[config.mk]
export PLATFORM = ihp-sg13g2
export DESIGN_NAME = ldst_sequencer
export DESIGN_NICKNAME = d
export VERILOG_FILES = /design/src/rtl/ldst_sequencer.sv
export SDC_FILE = /design/constraint.sdc
export NUM_CORES = 1
export LEC_CHECK = 0
export ABC_AREA = 1
export CORE_ASPECT_RATIO = 0.8
export CORE_MARGIN = 24
export CORE_UTILIZATION = 60
export DETAILED_ROUTE_END_ITERATION = 6
export DONT_BUFFER_PORTS = 1
export PLACE_DENSITY_LB_ADDON = 0.2
export SLEW_MARGIN = 20
export SYNTH_ARGS = -nofsm -noshare
export SYNTH_HDL_FRONTEND = slang
export SYNTH_SLANG_ARGS = --single-unit
[constraint.sdc]
create_clock -name clk -period 1.3 [get_ports clk]
set_input_delay 0.325 -clock clk [delete_from_list [all_inputs] [get_ports clk]]
set_output_delay 0.325 -clock clk [all_outputs]
set_load 0.1 [all_outputs]
[src/rtl/ldst_sequencer.sv]
// ldst_sequencer: multi-cycle load/store controller between EX and the
// single-port data memory. One request in flight at a time; memory strobes,
// address and data are registered. Loads finish with a one-cycle register-file
// write-back; a wait counter aborts transactions the memory never acks.
//
// Ports
//   clk, reset_n          clock, synchronous active-low reset
//   req_*                 EX request (valid/ready handshake), write=1 store
//   stall                 pipeline hold while a transaction is in flight
//   data_memory_*         memory address/data/strobes out, read data in
//   mem_ack               memory completion
//   w_enable/select/dest/other  register-file write-back for loads
//   err_timeout           one-cycle pulse: transaction aborted
//   err_misalign          one-cycle pulse: misaligned request rejected
module ldst_sequencer #(
  parameter int unsigned MAX_WAIT = 15
) (
  input  logic        clk,
  input  logic        reset_n,
  input  logic        req_valid,
  input  logic        req_write,
  input  logic [31:0] req_addr,
  input  logic [31:0] req_wdata,
  input  logic [2:0]  req_dest,
  output logic        req_ready,
  output logic        stall,
  output logic [31:0] data_memory_a,
  output logic [31:0] data_memory_out_v,
  output logic        data_memory_read,
  output logic        data_memory_write,
  input  logic [31:0] data_memory_in_v,
  input  logic        mem_ack,
  output logic        w_enable,
  output logic        w_select,
  output logic [2:0]  w_dest,
  output logic [31:0] w_other,
  output logic        err_timeout,
  output logic        err_misalign
);

  typedef enum logic [1:0] {IDLE, RD_WAIT, WR_WAIT, WB} state_t;

  localparam logic [3:0] LIMIT = 4'(MAX_WAIT);

  state_t      r_state, w_next;
  logic [3:0]  r_cnt;
  logic [2:0]  r_dest;
  logic [31:0] r_addr, r_wdata, r_other;
  logic [2:0]  r_wdest;
  logic        r_rd, r_wr, r_wen, r_wsel, r_err_to, r_err_mis;

  logic w_accept, w_misalign, w_start, w_waiting, w_timeout;

  always_comb begin
    w_accept   = (r_state == IDLE) & req_valid;
    w_misalign = w_accept & (req_addr[1:0] != 2'b00);
    w_start    = w_accept & ~w_misalign;
    w_waiting  = (r_state == RD_WAIT) | (r_state == WR_WAIT);
    // ack in the limit cycle wins over the timeout
    w_timeout  = w_waiting & ~mem_ack & (r_cnt == LIMIT);
  end

  always_ff @(posedge clk) begin
    if (!reset_n) r_state <= IDLE;
    else          r_state <= w_next;
  end

  always_comb begin
    w_next = r_state;
    case (r_state)
      IDLE:    if (w_start) w_next = req_write ? WR_WAIT : RD_WAIT;
      RD_WAIT: if (mem_ack) w_next = WB;
               else if (w_timeout) w_next = IDLE;
      WR_WAIT: if (mem_ack | w_timeout) w_next = IDLE;
      WB:      w_next = IDLE;
      default: w_next = IDLE;
    endcase
  end

  always_ff @(posedge clk) begin
    if (!reset_n) begin
      r_cnt     <= '0;
      r_dest    <= '0;
      r_addr    <= '0;
      r_wdata   <= '0;
      r_other   <= '0;
      r_wdest   <= '0;
      r_rd      <= 1'b0;
      r_wr      <= 1'b0;
      r_wen     <= 1'b0;
      r_wsel    <= 1'b0;
      r_err_to  <= 1'b0;
      r_err_mis <= 1'b0;
    end else begin
      r_err_mis <= w_misalign;
      r_err_to  <= w_timeout;
      r_wen     <= 1'b0;
      r_wsel    <= 1'b0;
      case (r_state)
        IDLE: if (w_start) begin
          r_addr <= req_addr;
          r_dest <= req_dest;
          r_cnt  <= '0;
          if (req_write) begin
            r_wr    <= 1'b1;
            r_wdata <= req_wdata;
          end else begin
            r_rd <= 1'b1;
          end
        end
        RD_WAIT, WR_WAIT: begin
          if (mem_ack) begin
            r_rd <= 1'b0;
            r_wr <= 1'b0;
            // write-back regs load on entry to WB so they are live during WB
            if (r_state == RD_WAIT) begin
              r_wen   <= 1'b1;
              r_wsel  <= 1'b1;
              r_wdest <= r_dest;
              r_other <= data_memory_in_v;
            end
          end else if (w_timeout) begin
            r_rd <= 1'b0;
            r_wr <= 1'b0;
          end else if (r_cnt != 4'hF) begin
            r_cnt <= r_cnt + 4'd1;
          end
        end
        default: ;
      endcase
    end
  end

  assign req_ready         = (r_state == IDLE);
  assign stall             = req_valid & (r_state != IDLE);
  assign data_memory_a     = r_addr;
  assign data_memory_out_v = r_wdata;
  assign data_memory_read  = r_rd;
  assign data_memory_write = r_wr;
  assign w_enable          = r_wen;
  assign w_select          = r_wsel;
  assign w_dest            = r_wdest;
  assign w_other           = r_other;
  assign err_timeout       = r_err_to;
  assign err_misalign      = r_err_mis;

endmodule

==> impl_metrics.toml, run 1 <==
[outcome]
run_status = "complete, but fails checks"
violations = "max-fanout violations"

[clocking]
cts-buffers-inserted = 49
numClockSinks = 113
clk_pin_slew_ps = 40
cts_tree = "done"
cts_root_buf = "buf_4"
htree_levels = 5
clk_latency_ps = 420
cts_buffer_depth = 3

[placement]
dpl-instance-area_um2 = 9760
dp_slack_ps = 87.1
port-buffer-count = 0
gp_congestion = 0.588
dp_hpwl_um = 15700

[power_and_ir_drop]
power.net_switching_w = 0.00176
seq_power_share = 0.612
irDropWorstVdd_mv = 16.3
comb_power_share = 0.046
p_clk_frac = 0.342
netSwitchingFraction = 0.204
power.total_w = 0.00862
p_int_w = 0.00686
p_leak_nw = 264
p_per_area_nw_per_um2 = 768

[sta]
period_needed_ps = 1250
worst_slack_ps = 46.9
slew_headroom = 0.810
skew_ps = 7.20
maxSlewViolCount = 0
tns_ps = 0
fmax_mhz = 798
period_share = 0.964
tightestPinTransition_ps = 477
setup_viol = 0
rsz0062_at_grt = "yes"
finalHoldViolCount = 0
drv_fanout = 1

[synth]
synth_cell_type_count = 22
netlist_area_um2 = 8800
synth-main-ff-cell = "dfrbpq_1"
synth_area_per_cell_um2 = 17.1
syn_inst = 514
ys_seq_elements = 113
ys_seq_area_frac = 0.629
yosys_warnings = 1

[layout]
num-fill-cells = 582
final_area_um2 = 11200
drive_above_1_share = 0.119
antenna_cells = 0
layout_common_cells = "inv_1, tiehi, dfrbpq_1"
finalCoreUtilization = 0.783
fin_nets = 838
syn_to_final_growth_pct = 27.5
final_common_cell = "inv_1"

[floorplan]
n_tap_cell = 0
ioPinCount = 211
dieWidth_um = 183
die_y_um = 156
start_util = 0.614
die_area_um2 = 28700
rows = 28
core_area_um2 = 14300

[drt]
vias = 4078
wl_um = 21100
metal4_wirelength_um = 386
drtIter0Drc = 325
wl_per_cell_um = 28.2
dr.pass1.iters = 4
drc_errors = 0
drt-metal2-wl_um = 11900
wl_metal3_um = 8840
ant_nets = 0
vias_per_cell = 5.46

[critical_path]
endpoint_kind = "output port"
worst_setup_path_start_kind = "flop"
cp.arrival_ps = 930
crit_fanout = 4
path_class = "flop to output port"
critical_path_required_ps = 980

[global_route]
antenna_found_initial = 0
grt-ovfl-total = 0
grt_use_total = 0.0952
grt_pass1_wl_um = 29800
grt_pass1_vias = 4007
grt_max_degree = 105

[flow_run]
cap_violations = 0

[min_path]
hp-class = "primary input to flop"
-- power by group through the flow --
stage | combinational [W] | clock [W] | sequential, W
6_report | 0.000394 | 0.00295 | 0.00527
5_1_grt | 0.000437 | 0.00319 | 0.00528
4_1_cts | 0.000358 | 0.00296 | 0.00528
3_5_place_dp | 0.000312 | 0 | 0.00533
3_3_place_gp | 0.000297 | 0 | 0.00532
2_1_floorplan | 0.000231 | 0 | 0.00534
-- Yosys cell counts (3+ instances only) --
master | count | area [µm²]
buf_1 | 21 | 152
nor2b_1 | 4 | 36.3
dfrbpq_1 | 113 | 5540
a21oi_1 | 109 | 989
o21ai_1 | 102 | 925
buf_2 | 10 | 90.7
buf_8 | 4 | 94.3
inv_1 | 109 | 593
nand2_1 | 16 | 116
nor2_1 | 3 | 21.8
nand3_1 | 7 | 63.5
-- state kept, by name, summed over array words and instances (netlist names) --
name,count
err_misalign,1
r_cnt,4
w_select,1
data_memory_out_v,32
w_dest,3
data_memory_write,1
r_dest,3
data_memory_read,1
err_timeout,1
w_other,32
data_memory_a,32
r_state,2
-- layer usage --
metal   GRT usage  part of all wire  vias to the layer above
Metal1          -                 -                     2089
Metal4          0             0.018                        2
Metal5          0           0.00024                        -
Metal2      0.251              0.56                     1902
Metal3      0.143              0.42                       85
-- critical path, cell delays in order, from the launching register on --
cell,delay (ps)
dfrbpq_2,190
inv_2,40
nand2_2,60
inv_4,40
nor2_2,60
buf_8,120
-- final timing paths --
path,start,end,slack [ps],depth (start not counted)
setup / recovery,r_state[1],stall,50,5
hold reg to reg,r_dest[2],r_dest[2],290,2
setup reg to reg,r_state[0],data_memory_out_v[7],70,8
hold / removal,reset_n,data_memory_out_v[29],5,2
-- kinds of logic after synthesis --
family,after synthesis,synth area share
DFF,113,0.629
other,1,0.000825
buffers and inverters,147,0.109
AOI/OAI and AO/OA,211,0.217
xor gates and xnor gates,2,0.00330
and+or+nand+nor,40,0.0404
-- cell type report --
class	count	area, µm²	area share
Sequential cell	113	5540	0.494
Inverter	111	617	0.0550
Clock inverter	15	81.6	0.00727
Timing Repair Buffer	93	1000	0.0894
Multi-Input combinational cell	253	2310	0.205
Clock buffer	49	856	0.0763
Tie cell	113	820	0.0731
-- through the flow --
step	std cells	hold slack (ps)
after global routing	747	-1.21
after global placement	650	282
final	747	5.25
after detailed placement	650	287
after CTS	735	0.349
after floorplan	626	269
-- timing repair --
item / 4_1_cts / 5_1_grt
hold endpoints to repair: 19 / 8
hold buffers: 19 / 8
setup buffers: 2 / 4
endpoints found under the setup margin: 2 / 2
pin swaps: 0 / 2
resized for setup: 6 / 4
(Power assumes the default switching activity.)
==> run 2: changes to the inputs <==
Settings changed: CELL_PAD_IN_SITES_DETAIL_PLACEMENT from default to 0, CELL_PAD_IN_SITES_GLOBAL_PLACEMENT from default to 1, CORE_UTILIZATION 60 to 47, CTS_CLUSTER_DIAMETER from default to 100, GPL_ROUTABILITY_DRIVEN from default to 0.
==> run 2 against run 1 <==
The run still ends with max-fanout violations unresolved. Combinational power fell by 8.6%. Die area up 19%. Sequential share of layout area shrank 1.2 points. Largest power group unchanged. Via count shrank 6.2%. Register-to-register slack gained 60 ps. Critical path depth did not move.
==> impl_metrics.toml, run 2 (synthesis gave the netlist of run 1 again) <==
[floorplan]
ioPinCount = 211
rows = 31
die_y_um = 170
n_tap_cell = 0
dieWidth_um = 201
die_area_um2 = 34300
core_area_um2 = 17900
start_util = 0.492

[global_route]
antenna_found_initial = 0
grt_max_degree = 105
grt_pass1_vias = 3979
grt_pass1_wl_um = 29100
grt_use_total = 0.0777
grt-ovfl-total = 0

[sta]
setup_viol = 0
finalHoldViolCount = 0
tns_ps = 0
rsz0062_at_grt = "no"
period_share = 0.934
maxSlewViolCount = 0
slew_headroom = 0.810
fmax_mhz = 823
tightestPinTransition_ps = 476
skew_ps = 7.37
drv_fanout = 1
period_needed_ps = 1210

[outcome]
run_status = "complete, but fails checks"
violations = "max-fanout violations"

[power_and_ir_drop]
p_leak_nw = 475
p_per_area_nw_per_um2 = 929
irDropWorstVdd_mv = 17.3

[drt]
ant_nets = 0
vias = 3825
drc_errors = 0
dr.pass1.iters = 4
wl_per_cell_um = 27.9
wl_um = 20200
drtIter0Drc = 171
vias_per_cell = 5.29

[layout]
drive_above_1_share = 0.141
num-fill-cells = 893
fin_nets = 814
final_area_um2 = 11500
multi_input_area_um2 = 2310
syn_to_final_growth_pct = 30.8
register_area_um2 = 5540
antenna_cells = 0
layout_common_cells = "inv_1, tiehi, dfrbpq_1"
final_common_cell = "inv_1"

[clocking]
htree_levels = 5
cts-buffers-inserted = 49
numClockSinks = 113
clk_pin_slew_ps = 20
cts_tree = "done"
clk_latency_ps = 360
cts_root_buf = "buf_8"
cts_buffer_depth = 3
postCtsHoldBufs = 0

[critical_path]
cp_slowest_cell = "dfrbpq_2"
endpoint_kind = "output port"
cp.arrival_ps = 890
worst_setup_path_start_kind = "flop"
crit_buf_inv = 3
path_delay_family = "flip-flops"
path_cells = "inv_2 -> nand2_2 -> inv_4 -> nor2_2 -> buf_8"
critical_path_required_ps = 980
critPathMaxStageDelay_ps = 210
crit_fanout = 4
path_class = "flop to output port"

[placement]
dpl-instance-area_um2 = 9860
port-buffer-count = 0
dp_hpwl_um = 15700

[flow_run]
cap_violations = 0

[min_path]
hp-class = "primary input to flop"
-- run 2: changes by cell type in the layout (fill, tap and decap cells not counted), moves of 9 or more --
cell / previous run / this run
buf_1: 42 / 31
dlygate4sd3_1: 27 / 0
buf_16: 0 / 16
buf_8: 18 / 36
buf_4: 35 / 6
buf_2: 20 / 29
-- run 2: worst register-to-register path: cells and delay by family (launching register included) --
| family | cells | stage delay [ps] |
|---|---|---|
| simple gates | 2 | 170 |
| compound gates | 2 | 220 |
| buf+inv | 4 | 460 |
| flops | 1 | 190 |
-- run 2: final cells by class --
type / count / share of cell area
clock buffer: 49 / 0.131
clock inverter: 15 / 0.00709
inverter: 111 / 0.0534
multi-input combinational: 253 / 0.200
sequential: 113 / 0.481
tie: 113 / 0.0712
timing repair buffer: 69 / 0.0561
-- run 2: metrics by stage --
stage	instances	total power [W]	utilization	setup slack [ps]	hold slack (ps)
floorplan	626	0.00557	-	107	269
global placement	655	0.00563	0.551	130	283
detailed placement	655	0.00564	0.551	91.7	293
CTS	719	0.0108	0.642	-4.87	3.37
global route	723	0.0110	0.644	8.44	0.662
finish	723	0.0107	0.644	85.6	23.3
-- run 2: what timing repair did --
item,CTS,global route
pin swaps,0,1
setup endpoints to repair,2,2
setup buffers,0,4
resized for setup,5,3
-- run 2: worst paths after layout --
path / slack, ps / start / cells past startpoint / end
worst min register to register: 300 / r_dest[0] / 2 / r_dest[0]
worst max register to register: 130 / r_state[0] / 8 / data_memory_a[29]
worst min-delay path: 20 / mem_ack / 1 / err_timeout
worst max-delay path: 90 / r_state[1] / 5 / stall
-- run 2: metal layers --
layer	routed length (µm)	up-vias	global-route usage
Metal1	-	2046	-
Metal2	10800	1728	0.192
Metal3	8970	51	0.126
Metal4	352	0	0
Metal5	0	-	0
-- run 2: power breakdown --
group | total (W) | switching [W] | internal, W
Clock | 0.00507 | 0.00140 | 0.00367
Sequential | 0.00526 | 0.000384 | 0.00488
Combinational | 0.000360 | 0.000259 | 0.000101
Total | 0.0107 | 0.00204 | 0.00865
==> run 3: changes to the inputs <==
Settings changed: ABC_AREA 1 to default, CORE_ASPECT_RATIO 0.8 to default.
==> run 3 against run 2 <==
The run still ends with max-fanout violations unresolved. Die area grew 0.66%. Non-clock buffer count grew 51. Synthesized cell count shrank 0.78%. Sequential power shrank 4.2%. Area after synthesis grew 1.2%. Clock skew shrank 1.4 ps. Largest cell class unchanged. Largest power group unchanged.
==> impl_metrics.toml, run 3 <==
[outcome]
run_status = "complete, but fails checks"
violations = "max-fanout violations"

[drt]
wl_um = 22200
vias_per_cell = 5.49
wl_per_cell_um = 29.2
drtIter0Drc = 250
drc_errors = 0
dr.pass1.iters = 4
vias = 4168
ant_nets = 0

[synth]
yosys.area_share.simple = 0.221
ys_seq_area_frac = 0.621
netlist_area_um2 = 8910
synth_top_area_share = 0.621
synth.most_common_cell = "dfrbpq_1"
ys_seq_elements = 113
muxShareOfSynthArea = 0.00204
yosys_warnings = 1
synth_cell_type_count = 22
syn_inst = 510
yosys.area.top_type = "dfrbpq_1"
synth_comb_area_leader = "simple AND/OR/NAND/NOR gates"
synth_area_per_cell_um2 = 17.5
ys_top_cells_by_count = "dfrbpq_1, nand2_1, nand3_1"
synth_compound_area_frac = 0.113
synth-main-ff-cell = "dfrbpq_1"
synth_xor_area_frac = 0.00163
synth_area_leaders = "dfrbpq_1, nand3_1, nand2_1"

[floorplan]
rows = 35
start_util = 0.491
dieWidth_um = 186
core_area_um2 = 18200
ioPinCount = 211
n_tap_cell = 0
die_y_um = 186
die_area_um2 = 34500

[placement]
port-buffer-count = 0
dp_hpwl_um = 17200
dpl-instance-area_um2 = 10000
dp_slack_ps = -4.99

[clocking]
clk_latency_ps = 410
htree_levels = 5
cts_tree = "done"
cts_root_buf = "buf_4"
cts_buffer_depth = 3
clk_pin_slew_ps = 40
cts-buffers-inserted = 49
numClockSinks = 113

[critical_path]
path_cells = "buf_8 -> nor2_2 -> nor2_2 -> buf_8"
critPathMaxStageDelay_ps = 190
cp_slowest_cell = "dfrbpq_2"
cp_num_cells = 4
path_class = "flop to output port"
r2r_cells = 8
path_delay_family = "flip-flops"
critical_path_required_ps = 980
endpoint_kind = "output port"
crit_fanout = 3
worst_setup_path_start_kind = "flop"
crit_buf_inv = 2
cp.arrival_ps = 950

[power_and_ir_drop]
power.net_switching_w = 0.00153
p_leak_nw = 467
netSwitchingFraction = 0.184
irDropWorstVdd_mv = 6.93
seq_power_share = 0.604
p_per_area_nw_per_um2 = 709
power.total_w = 0.00834
comb_power_share = 0.044
p_int_w = 0.00681
p_clk_frac = 0.353

[sta]
tightestPinTransition_ps = 475
finalHoldViolCount = 0
setup_viol = 0
rsz0062_at_grt = "yes"
maxSlewViolCount = 0
skew_ps = 5.95
period_needed_ps = 1270
drv_fanout = 1
period_share = 0.979
slew_headroom = 0.811
worst_slack_ps = 27.0
tns_ps = 0
fmax_mhz = 786

[global_route]
top_usage_layer = "Metal2"
grt_max_degree = 75
grt-ovfl-total = 0
grtUsagemetal2 = 0.213
grt_pass1_wl_um = 31800
grt_use_total = 0.0835
antenna_found_initial = 0
metal4_usage = 0
grt_pass1_vias = 4183
use_metal3 = 0.130

[layout]
fin_nets = 850
antenna_cells = 0
layout_common_cells = "tiehi, dfrbpq_1, nand2_1"
drive_above_1_share = 0.117
final_area_um2 = 11800
syn_to_final_growth_pct = 32.0
final_common_cell = "tiehi"

[min_path]
hp-class = "primary input to flop"
hold_depth = 2

[flow_run]
cap_violations = 0
## run 3: cell types whose count changed after synthesis, moves of 3 or more
| cell | before | now |
|---|---|---|
| buf_2 | 10 | 0 |
| buf_8 | 4 | 0 |
| and4_1 | 0 | 3 |
| nand2_1 | 16 | 106 |
| nand3_1 | 7 | 104 |
| inv_1 | 109 | 3 |
| buf_1 | 21 | 47 |
| and3_1 | 0 | 3 |
| o21ai_1 | 102 | 36 |
| a21oi_1 | 109 | 73 |
## run 3: cell type report
class                      instances  area, µm²
fill                             911       6410
multi-input combinational        346       3020
sequential                       113       5540
timing repair buffer             120       1420
clock inverter                    15       81.6
tie                              113        820
clock buffer                      49        856
inverter                           3       16.3
## run 3: repair_timing
item	in CTS	in global routing
hold buffers	8	35
endpoints found under the setup margin	2	43
resized for setup	6	6
hold endpoints to repair	8	35
setup buffers	2	5
pin swaps	1	3
## run 3: final timing paths
check / startpoint / end / slack, ps
setup / recovery: r_state[0] / stall / 30
hold / removal: req_wdata[17] / data_memory_out_v[17] / 20
setup reg to reg: r_state[0] / data_memory_out_v[31] / 90
hold reg to reg: data_memory_out_v[29] / data_memory_out_v[29] / 290
## run 3: power by group through the flow
stage	combinational (W)	clock, W	sequential [W]
floorplan	0.000201	0	0.00509
global placement	0.000252	0	0.00509
detailed placement	0.000259	0	0.00509
CTS	0.000282	0.00298	0.00504
global route	0.000399	0.00318	0.00504
finish	0.000363	0.00294	0.00504
## run 3: kinds of logic (layout without fill, tap and decap cells)
family / count (synthesis) / after routing
simple gates: 234 / 234
flops: 113 / 113
compound gates: 110 / 110
buf+inv: 50 / 187
other cells: 1 / 113
xor+xnor: 1 / 1
mux: 1 / 1
## run 3: stage by stage
stage,cells,utilization,hold WS [ps]
global placement,645,0.552,279
finish,759,0.647,16.4
floorplan,622,-,274
global route,759,0.647,-1.41
CTS,719,0.613,0.0227
detailed placement,645,0.552,281
## run 3: metal layers
layer,up-vias,routed length [µm]
Metal5,-,0
Metal4,0,255
Metal3,60,9710
Metal2,1881,12200
Metal1,2227,-
